### src/rtl/uart_pixel_packer.sv
// Packs UART bytes (B, G, R) into one 30-bit pixel written as two 16-bit frame-buffer words.
// Optional idle timeout for partial pixels is enabled with `define PACKER_TIMEOUT_EN.
module uart_pixel_packer #(
    parameter int unsigned HRes       = 640,
    parameter int unsigned VRes       = 480,
    parameter int unsigned TimeoutCyc = 50000
) (
    input  logic        clk_i,
    input  logic        rst_ni,
    input  logic [7:0]  data_i,
    input  logic        write_i,
    input  logic        resync_i,
    input  logic        wr_full_i,
    output logic [15:0] wr1_data_o,
    output logic [15:0] wr2_data_o,
    output logic        wr_o,
    output logic [31:0] pix_cnt_o,
    output logic [15:0] frame_cnt_o,
    output logic        frame_done_o,
    output logic        overflow_o,
    output logic        timeout_o
);

    localparam int unsigned FrameSize = HRes * VRes;
    localparam int unsigned PosW      = (FrameSize > 1) ? $clog2(FrameSize) : 1;
    localparam logic [PosW-1:0] PosLast = PosW'(FrameSize - 1);

    typedef enum logic [1:0] {StWaitB, StWaitG, StWaitR} phase_e;

    phase_e            phase_q, phase_d;
    logic              write_q;
    logic [7:0]        b_q, b_d, g_q, g_d;
    logic              pend_q, pend_d;
    logic [15:0]       wr1_q, wr1_d, wr2_q, wr2_d;
    logic [PosW-1:0]   pos_q, pos_d;
    logic [31:0]       pix_cnt_q, pix_cnt_d;
    logic [15:0]       frame_cnt_q, frame_cnt_d;
    logic              overflow_q, overflow_d;

    logic              accept;
    logic              r_done;
    logic              load_pix;
    logic              drop_pix;
    logic              timeout_fire;
    logic [9:0]        b10, g10, r10;

    // Rising edge of the level strobe; a resync in the same cycle swallows the byte.
    assign accept   = write_i & ~write_q & ~resync_i;
    assign r_done   = accept & (phase_q == StWaitR);
    assign load_pix = r_done & (~pend_q | wr_o);
    assign drop_pix = r_done & pend_q & ~wr_o;

    assign b10 = {b_q, 2'b00};
    assign g10 = {g_q, 2'b00};
    assign r10 = {data_i, 2'b00};

    // ---------------- Phase FSM ----------------
    always_ff @(posedge clk_i or negedge rst_ni) begin
        if (!rst_ni) begin
            phase_q <= StWaitB;
        end else begin
            phase_q <= phase_d;
        end
    end

    always_comb begin
        phase_d = phase_q;
        if (resync_i || timeout_fire) begin
            phase_d = StWaitB;
        end else if (accept) begin
            unique case (phase_q)
                StWaitB: phase_d = StWaitG;
                StWaitG: phase_d = StWaitR;
                default: phase_d = StWaitB;
            endcase
        end
    end

    always_comb begin
        wr_o         = pend_q & ~wr_full_i;
        frame_done_o = wr_o & (pos_q == PosLast);
    end

    // ---------------- Datapath ----------------
    always_comb begin
        b_d         = b_q;
        g_d         = g_q;
        pend_d      = pend_q;
        wr1_d       = wr1_q;
        wr2_d       = wr2_q;
        pos_d       = pos_q;
        pix_cnt_d   = pix_cnt_q;
        frame_cnt_d = frame_cnt_q;
        overflow_d  = overflow_q;

        if (accept && phase_q == StWaitB) b_d = data_i;
        if (accept && phase_q == StWaitG) g_d = data_i;

        if (wr_o) begin
            pend_d    = 1'b0;
            pix_cnt_d = pix_cnt_q + 32'd1;
            if (pos_q == PosLast) begin
                pos_d       = '0;
                frame_cnt_d = frame_cnt_q + 16'd1;
            end else begin
                pos_d = pos_q + PosW'(1);
            end
        end

        if (load_pix) begin
            pend_d = 1'b1;
            wr1_d  = {1'b0, g10[9:5], b10};
            wr2_d  = {1'b0, g10[4:0], r10};
        end
        if (drop_pix) overflow_d = 1'b1;

        if (resync_i) begin
            pend_d     = 1'b0;
            pos_d      = '0;
            overflow_d = 1'b0;
        end
    end

    always_ff @(posedge clk_i or negedge rst_ni) begin
        if (!rst_ni) begin
            write_q     <= 1'b0;
            b_q         <= '0;
            g_q         <= '0;
            pend_q      <= 1'b0;
            wr1_q       <= '0;
            wr2_q       <= '0;
            pos_q       <= '0;
            pix_cnt_q   <= '0;
            frame_cnt_q <= '0;
            overflow_q  <= 1'b0;
        end else begin
            write_q     <= write_i;
            b_q         <= b_d;
            g_q         <= g_d;
            pend_q      <= pend_d;
            wr1_q       <= wr1_d;
            wr2_q       <= wr2_d;
            pos_q       <= pos_d;
            pix_cnt_q   <= pix_cnt_d;
            frame_cnt_q <= frame_cnt_d;
            overflow_q  <= overflow_d;
        end
    end

    assign wr1_data_o  = wr1_q;
    assign wr2_data_o  = wr2_q;
    assign pix_cnt_o   = pix_cnt_q;
    assign frame_cnt_o = frame_cnt_q;
    assign overflow_o  = overflow_q;

    // ---------------- Optional partial-pixel timeout ----------------
`ifdef PACKER_TIMEOUT_EN
    localparam int unsigned IdleW = (TimeoutCyc > 1) ? $clog2(TimeoutCyc) : 1;

    logic [IdleW-1:0] idle_q, idle_d;
    logic             timeout_q;

    always_comb begin
        idle_d       = idle_q;
        timeout_fire = 1'b0;
        if (resync_i || accept || phase_q == StWaitB) begin
            idle_d = '0;
        end else if (idle_q == IdleW'(TimeoutCyc - 1)) begin
            idle_d       = '0;
            timeout_fire = 1'b1;
        end else begin
            idle_d = idle_q + IdleW'(1);
        end
    end

    always_ff @(posedge clk_i or negedge rst_ni) begin
        if (!rst_ni) begin
            idle_q    <= '0;
            timeout_q <= 1'b0;
        end else begin
            idle_q    <= idle_d;
            timeout_q <= timeout_fire;
        end
    end

    assign timeout_o = timeout_q;
`else
    assign timeout_fire = 1'b0;
    assign timeout_o    = 1'b0;
`endif

endmodule

### config.mk
export PLATFORM = ihp-sg13g2
export DESIGN_NAME = uart_pixel_packer
export DESIGN_NICKNAME = d
export VERILOG_FILES = /design/src/rtl/uart_pixel_packer.sv
export SDC_FILE = /design/constraint.sdc
export NUM_CORES = 1
export LEC_CHECK = 0
export BUFFER_PORTS_ARGS = -buffer_cell sg13g2_buf_2
export CAP_MARGIN = 20
export CORE_MARGIN = 20
export CORE_UTILIZATION = 50
export CTS_CLUSTER_SIZE = 7
export DETAILED_ROUTE_END_ITERATION = 8
export GPL_TIMING_DRIVEN = 0
export PLACE_DENSITY = 0.78
export SLEW_MARGIN = 20
export SYNTH_ARGS = -nofsm -noshare
export SYNTH_HDL_FRONTEND = slang
export SYNTH_SLANG_ARGS = --single-unit
### constraint.sdc
create_clock -name clk_i -period 1.4 [get_ports clk_i]
set_clock_uncertainty 0.2 [all_clocks]
set_input_delay 0.21 -clock clk_i [delete_from_list [all_inputs] [get_ports clk_i]]
set_output_delay 0.21 -clock clk_i [all_outputs]
set_load 0.005 [all_outputs]
==> results of run 1 <==
final timing paths:
path	to	slack (ns)	cells past startpoint
hold reg to reg	frame_cnt_o[15]$_DFFE_PN0P_	0.07	1
setup / recovery	frame_done_o	-0.23	7
setup reg to reg	frame_cnt_o[2]$_DFFE_PN0P_	-0.19	12
max in group asynchronous	pix_cnt_o[10]$_DFFE_PN0P_	0.22	5
min in group asynchronous	wr1_data_o[3]$_DFFE_PN0P_	0.17	3
hold / removal	pos_q[6]$_DFFE_PN0P_	0.02	3
final cells by class:
type	instances	area (um^2)	area share, %
Sequential cell	112	5510	47.7
Multi-Input combinational cell	263	3300	28.6
Timing Repair Buffer	195	2030	17.6
Clock buffer	17	392	3.40
Buffer	18	165	1.43
Inverter	14	78.0	0.676
Tie cell	9	65.3	0.566
critical path, delay by kind of cell (launching register included):
family,cells,cell delay (ns)
DFF,1,0.19
buffers and inverters,3,0.21
and+or+nand+nor,4,0.47
metrics by stage:
| stage | hold slack (ns) | cell area [um^2] | std cells | utilization [%] | TNS, ns |
|---|---|---|---|---|---|
| 2_1_floorplan | 0.0422 | 8920 | 418 | - | -0.361 |
| 3_3_place_gp | 0.0674 | 9700 | 504 | 56.8 | -76.75 |
| 3_5_place_dp | 0.0668 | 9900 | 532 | 58.0 | -23.89 |
| 4_1_cts | 0.00362 | 11100 | 609 | 65.2 | -3.42 |
| 5_1_grt | 0.0309 | 11500 | 628 | 67.6 | -10.51 |
| 6_report | 0.0211 | 11500 | 628 | 67.6 | -5.69 |
flip-flops by register name, indices dropped and copies added (netlist names):
name,cells
overflow_o,1
wr2_data_o,11
phase_q,2
write_q,1
pos_q,19
frame_cnt_o,16
wr1_data_o,13
b_q,8
pend_q,1
pix_cnt_o,32
g_q,8
cells by family (layout without fill, tap and decap cells):
family	Yosys count	after routing	synth area share, %
AND/OR/NAND/NOR	148	148	15.7
flip-flops	112	112	61.9
XOR/XNOR	62	62	10.2
multiplexers	40	40	8.19
buffers and inverters	34	244	2.58
AO/OA/AOI/OAI	13	13	1.33
other	1	9	0.0819
Yosys cell counts (7+ instances only):
cell | count | area [um^2]
a21oi_1 | 8 | 72.6
and4_1 | 7 | 102
buf_1 | 17 | 123
dfrbpq_1 | 112 | 5490
inv_1 | 13 | 70.8
mux2_1 | 40 | 726
nand2_1 | 30 | 218
nand2b_1 | 7 | 63.5
nand3_1 | 17 | 154
nand4_1 | 14 | 152
nor2_1 | 32 | 232
nor3_1 | 15 | 136
xnor2_1 | 37 | 537
xor2_1 | 25 | 363
routing by layer:
layer / GRT usage, % / share of wire [%]
Metal2: 20.3 / 57
Metal3: 11.2 / 39
Metal4: 0.135 / 3.9
Metal5: 0 / 0
power breakdown:
part / switching (W) / internal [W]
clock: 0.000727 / 0.000863
combinational: 0.000126 / 0.000173
sequential: 0.0000681 / 0.00455
repair_timing:
item                                   in CTS  in global routing
gates resized for setup                    56                 45
cloned                                      0                  0
endpoints found under the hold margin      29                  1
pin swaps                                  26                 24
hold buffers                               12                  1
setup buffers                              50                 37
setup endpoints to repair                  83                 68
==> summary.txt, run 1 <==
Layout
  – Commonest cells after routing, fill and taps aside: buf_2, dfrbpq_1, buf_1, mux2_1, xnor2_1
  – Fillers: 744
  – Area Overhead vs Synth: 30.3%
  – Most frequent standard cell in the layout excluding fill and tap cells: buf_2
  – Layout cell share with drive strength beyond 1: 30.7%
  – Nets: 643
  – Ant. Diodes: 0

Pwr
  – PD cells: 564 nW/um^2
  – Leak Pwr: 437 nW
  – Peak supply drop: 4.44 mV
  – Overall Power: 0.00651 W

Route
  – First-pass DRT Iterations: 4
  – Total wire length: 17,600 um
  – Drt initial violations: 183
  – Drt drc: 0
  – Vias per cell: 5.88
  – WL Metal3: 6890 um
  – WL Metal4: 689 um
  – Metal2 Wirelength: 10,000 um
  – WL per Instance: 28.0 um
  – Vias: 3,694
  – Number of routed nets with antenna violations: 0

Run status
  – Failing checks: max-fanout violations, negative setup slack
  – Outcome: finished with violations

Synthesis
  – Synth cell types: 27
  – Mapped Cells: 410
  – Post-synthesis sequential area ratio: 61.9%
  – Synth warn: 1
  – Flops & latches, synth: 112
  – Synthesized area: 8860 um^2
  – Syn Area/Cell: 21.6 um^2
  – Prevailing post-synth register cell: dfrbpq_1

Flow run
  – Max Cap Viol: 0

Floorplanning
  – Die X: 173 um
  – Top Ports: 97
  – FP Rows: 34
  – DIE HEIGHT: 173 um
  – Core area: 17,100 um^2
  – Die ar.: 30,000 um^2
  – Starting density of the core: 51.9%
  – # Taps: 0

Timing
  – Period Utilization, post-route: 116%
  – Headroom to the max-slew limit: 89.4%
  – Final min period: 1.63 ns
  – Peak Freq: 615 MHz
  – RSZ-0062 raised after global routing: true
  – Setup violators final: 50
  – Final Worst Setup Slack: -0.227 ns
  – Max-fanout violation count: 1
  – Final Slew Violations: 0
  – Hold Violations, Final: 0
  – Slew at the pin closest to its max-slew limit: 0.265 ns

Clock network
  – Num CTS Buffers: 17
  – Root Driver: buf_4
  – # clock sinks: 112
  – CTS tree: done
  – Worst-path clk slew: 0.04 ns
  – Clock insertion delay at the later pin of the skew report: 0.34 ns
  – Clock Tree Buf Depth: 2
  – H-Tree Depth: 4

Critical path
  – Slowest stage delay, CP: 0.19 ns
  – Critical Path End Type: primary output
  – Reg2reg start: pend_q$_DFFE_PN0P_
  – Startpoint Class: flop
  – Worst Setup SP: pend_q$_DFFE_PN0P_
  – Crit-path slowest cell: dfrbpq_2
  – Crit-path max FO: 2
  – Worst EP arrival: 1.22 ns
  – Required @ worst endpoint: 0.99 ns
  – Critical path class: reg -> out
  – Crit-path cells: nand2b_2 > inv_2 > buf_8 > nand3_1 > nor3_2 > and4_1 > buf_2

Place
  – IO buf count: 86
  – Pre-CTS WS: -0.453 ns
  – GP Congestion: 0.534
  – Post-DP HPWL: 11,700 um

Global routing
  – First-pass GRT wire length: 26,500 um
  – Total gr overflow: 0
  – Number of global-route vias before repair: 3,869
  – Initial antenna violation count: 0
  – All-Layer GR Usage: 7.63%
  – Largest net degree at the start of global routing: 17

Min path
  – Hold Path Class: in -> reg
  – Min-Delay Startpoint: resync_i
No activity file was read; power rests on OpenSTA's default activity.
==> run 2, diff against run 1 <==
--- a/config.mk
+++ b/config.mk
@@ -7,6 +7,7 @@
 export LEC_CHECK = 0
 export BUFFER_PORTS_ARGS = -buffer_cell sg13g2_buf_2
 export CAP_MARGIN = 20
+export CORE_ASPECT_RATIO = 0.75
 export CORE_MARGIN = 20
 export CORE_UTILIZATION = 50
 export CTS_CLUSTER_SIZE = 7
==> summary.txt, run 2 (synthesis gave the netlist of run 1 again) <==
Pwr
  – Peak supply drop: 5.37 mV (+21%)
  – Clock share of power: 34.3% (+9.9 points)
  – NetSw: 0.00105 W (+14%)
  – Combinational power share: 4.0% (-0.6 points)
  – Switching share of power: 14.0% (-0.13 points)
  – Leak Pwr: 415 nW (-4.9%)
  – Reg power frac: 61.8% (-9.2 points)
  – PD cells: 641 nW/um^2 (+14%)
  – Overall Power: 0.00749 W (+15%)
  – Internal Power: 0.00644 W (+15%)

Critical path
  – Worst EP arrival: 1.18 ns (-0.04 ns)
  – Critical Path End Type: primary output
  – Crit-path cells: nand2b_2 > inv_2 > buf_1 > buf_1 > buf_1 > buf_1 > buf_1 > buf_1 > buf_1 > buf_2
  – Startpoint Class: flop
  – Crit-path slowest cell: dfrbpq_2
  – Most numerous cell on the critical path: buf_1
  – Worst Setup SP: pend_q$_DFFE_PN0P_
  – Crit-path max FO: 2 (unchanged)
  – Required @ worst endpoint: 0.99 ns (about the same)
  – Reg2reg start: pos_q[2]$_DFFE_PN0P_
  – Critical path class: reg -> out
  – Slowest stage delay, CP: 0.19 ns (about the same)

Clock network
  – H-Tree Depth: 4 (unchanged)
  – Clock Tree Buf Depth: 2 (unchanged)
  – Worst-path clk slew: 0.03 ns (about the same)
  – Num CTS Buffers: 17 (unchanged)
  – # clock sinks: 112 (unchanged)
  – Clock insertion delay at the later pin of the skew report: 0.29 ns (-0.05 ns)
  – CTS tree: done
  – Root Driver: buf_8

Layout
  – Final non-filler cell total: 619 (-1.4%)
  – Layout cell share with drive strength beyond 1: 28.9% (-1.8 points)
  – Max reg flops: 32 (unchanged)
  – Most frequent standard cell in the layout excluding fill and tap cells: dfrbpq_1
  – Final Core Density: 69.7% (+2.1 points)
  – Commonest cells after routing, fill and taps aside: dfrbpq_1, buf_2, buf_1, mux2_1, xnor2_1
  – Ant. Diodes: 0 (unchanged)
  – Area Overhead vs Synth: 32.0%
  – Nets: 634 (-1.4%)

Global routing
  – First-pass GRT wire length: 25,900 um (-2.1%)
  – Total gr overflow: 0 (unchanged)
  – All-Layer GR Usage: 7.53% (-0.10 points)
  – Largest net degree at the start of global routing: 17 (unchanged)
  – Initial antenna violation count: 0 (unchanged)
  – Number of global-route vias before repair: 3,761 (-2.8%)

Floorplanning
  – FP Rows: 29 (-15%)
  – Starting density of the core: 52.8% (+0.94 points)
  – Die ar.: 30,100 um^2 (+0.37%)
  – Core area: 16,800 um^2 (-1.8%)
  – DIE HEIGHT: 155 um (-10%)
  – # Taps: 0 (unchanged)
  – Die X: 194 um (+12%)
  – Top Ports: 97 (unchanged)

Place
  – Pre-CTS WS: -0.472 ns (-0.0193 ns)
  – Post-DP HPWL: 11,900 um (+1.3%)
  – Inst Count DP: 531 (-0.19%)
  – IO buf count: 86 (unchanged)
  – GP Congestion: 0.494 (-7.5%)

Route
  – Drt initial violations: 150 (-18%)
  – Drt drc: 0 (unchanged)
  – First-pass DRT Iterations: 4 (unchanged)
  – Vias: 3,667 (-0.73%)
  – Number of routed nets with antenna violations: 0 (unchanged)
  – WL per Instance: 27.7 um (-1.0%)
  – Vias per cell: 5.92 (+0.71%)
  – Total wire length: 17,200 um (-2.5%)

Timing
  – Final min period: 1.59 ns (-0.0404 ns)
  – Hold Violations, Final: 0 (unchanged)
  – Headroom to the max-slew limit: 85.0% (-4.4 points)
  – Setup violators final: 27 (-46%)
  – Final Worst Setup Slack: -0.187 ns (+0.0404 ns)
  – Worst hold slack: 0.0262 ns (+0.00512 ns)
  – Final Slew Violations: 0 (unchanged)
  – Slew at the pin closest to its max-slew limit: 0.375 ns (+0.110 ns)
  – Peak Freq: 630 MHz (+2.5%)
  – Max-fanout violation count: 1 (unchanged)
  – RSZ-0062 raised after global routing: true
  – Period Utilization, post-route: 113% (-2.9 points)

Run status
  – Outcome: finished with violations
  – Failing checks: max-fanout violations, negative setup slack

Min path
  – Hold Path Class: in -> reg
  – Min-Delay Startpoint: wr_full_i

Flow run
  – Max Cap Viol: 0 (unchanged)
run 2: cell types whose count changed in the layout (fill, tap and decap cells not counted), moves of 2 or more:
cell and change:
dfrbpq_2 +2, buf_2 -12, buf_1 +5, buf_8 -20, dfrbpq_1 -2, buf_16 +14, buf_4 +3
run 2: worst max-delay path: cells and delay by family, from the launching register on:
| kind | cells | cell delay [ns] |
|---|---|---|
| flip-flops | 1 | 0.19 |
| buffers and inverters | 9 | 0.63 |
| AND/OR/NAND/NOR | 1 | 0.06 |
run 2: path summary, 6_finish.rpt:
check                                            endpoint  slack (ns)  cells after the start
worst min-delay path               overflow_o$_DFFE_PN0P_        0.03                      5
min in group asynchronous           pos_q[17]$_DFFE_PN0P_        0.21                      3
worst max register to register      pos_q[11]$_DFFE_PN0P_       -0.16                      8
max in group asynchronous       pix_cnt_o[21]$_DFFE_PN0P_        0.22                      5
worst min register to register  pix_cnt_o[31]$_DFFE_PN0P_        0.07                      1
worst max-delay path                                 wr_o       -0.19                     10
run 2: layout make-up:
cell class | instances | area (um^2)
Clock buffer | 17 | 749
Fill cell | 706 | 5090
Timing Repair Buffer | 187 | 1830
Tie cell | 9 | 65.3
Multi-Input combinational cell | 263 | 3300
Inverter | 14 | 78.0
Sequential cell | 112 | 5510
Buffer | 17 | 161
run 2: what timing repair did:
item                                    CTS  global route
gates resized for setup                  39            39
endpoints found under the hold margin    28             0
endpoints found under the setup margin   80            65
hold buffers                             13             0
pin swaps                                18            28
setup buffers                            33            30
run 2: layer usage:
| metal | global-route usage [%] | wire length, um |
|---|---|---|
| Metal3 | 11.5 | 7200 |
| Metal5 | 0 | 0 |
| Metal4 | 0 | 250 |
| Metal2 | 19.4 | 9700 |
run 2: power groups by stage:
| stage | Sequential [W] | Clock [W] | Combinational [W] |
|---|---|---|---|
| global route | 0.00464 | 0.00272 | 0.000328 |
| CTS | 0.00463 | 0.00261 | 0.000298 |
| global placement | 0.00467 | 0 | 0.000249 |
| floorplan | 0.00465 | 0 | 0.000121 |
| finish | 0.00463 | 0.00257 | 0.000298 |
| detailed placement | 0.00467 | 0 | 0.000271 |
run 2: stage by stage:
stage	cell area (um^2)	TNS, ns
after global routing	11700	-4.89
after detailed placement	9900	-25.61
after floorplan	8920	-0.361
final	11700	-2.56
after CTS	11300	-0.905
after global placement	9700	-80.21
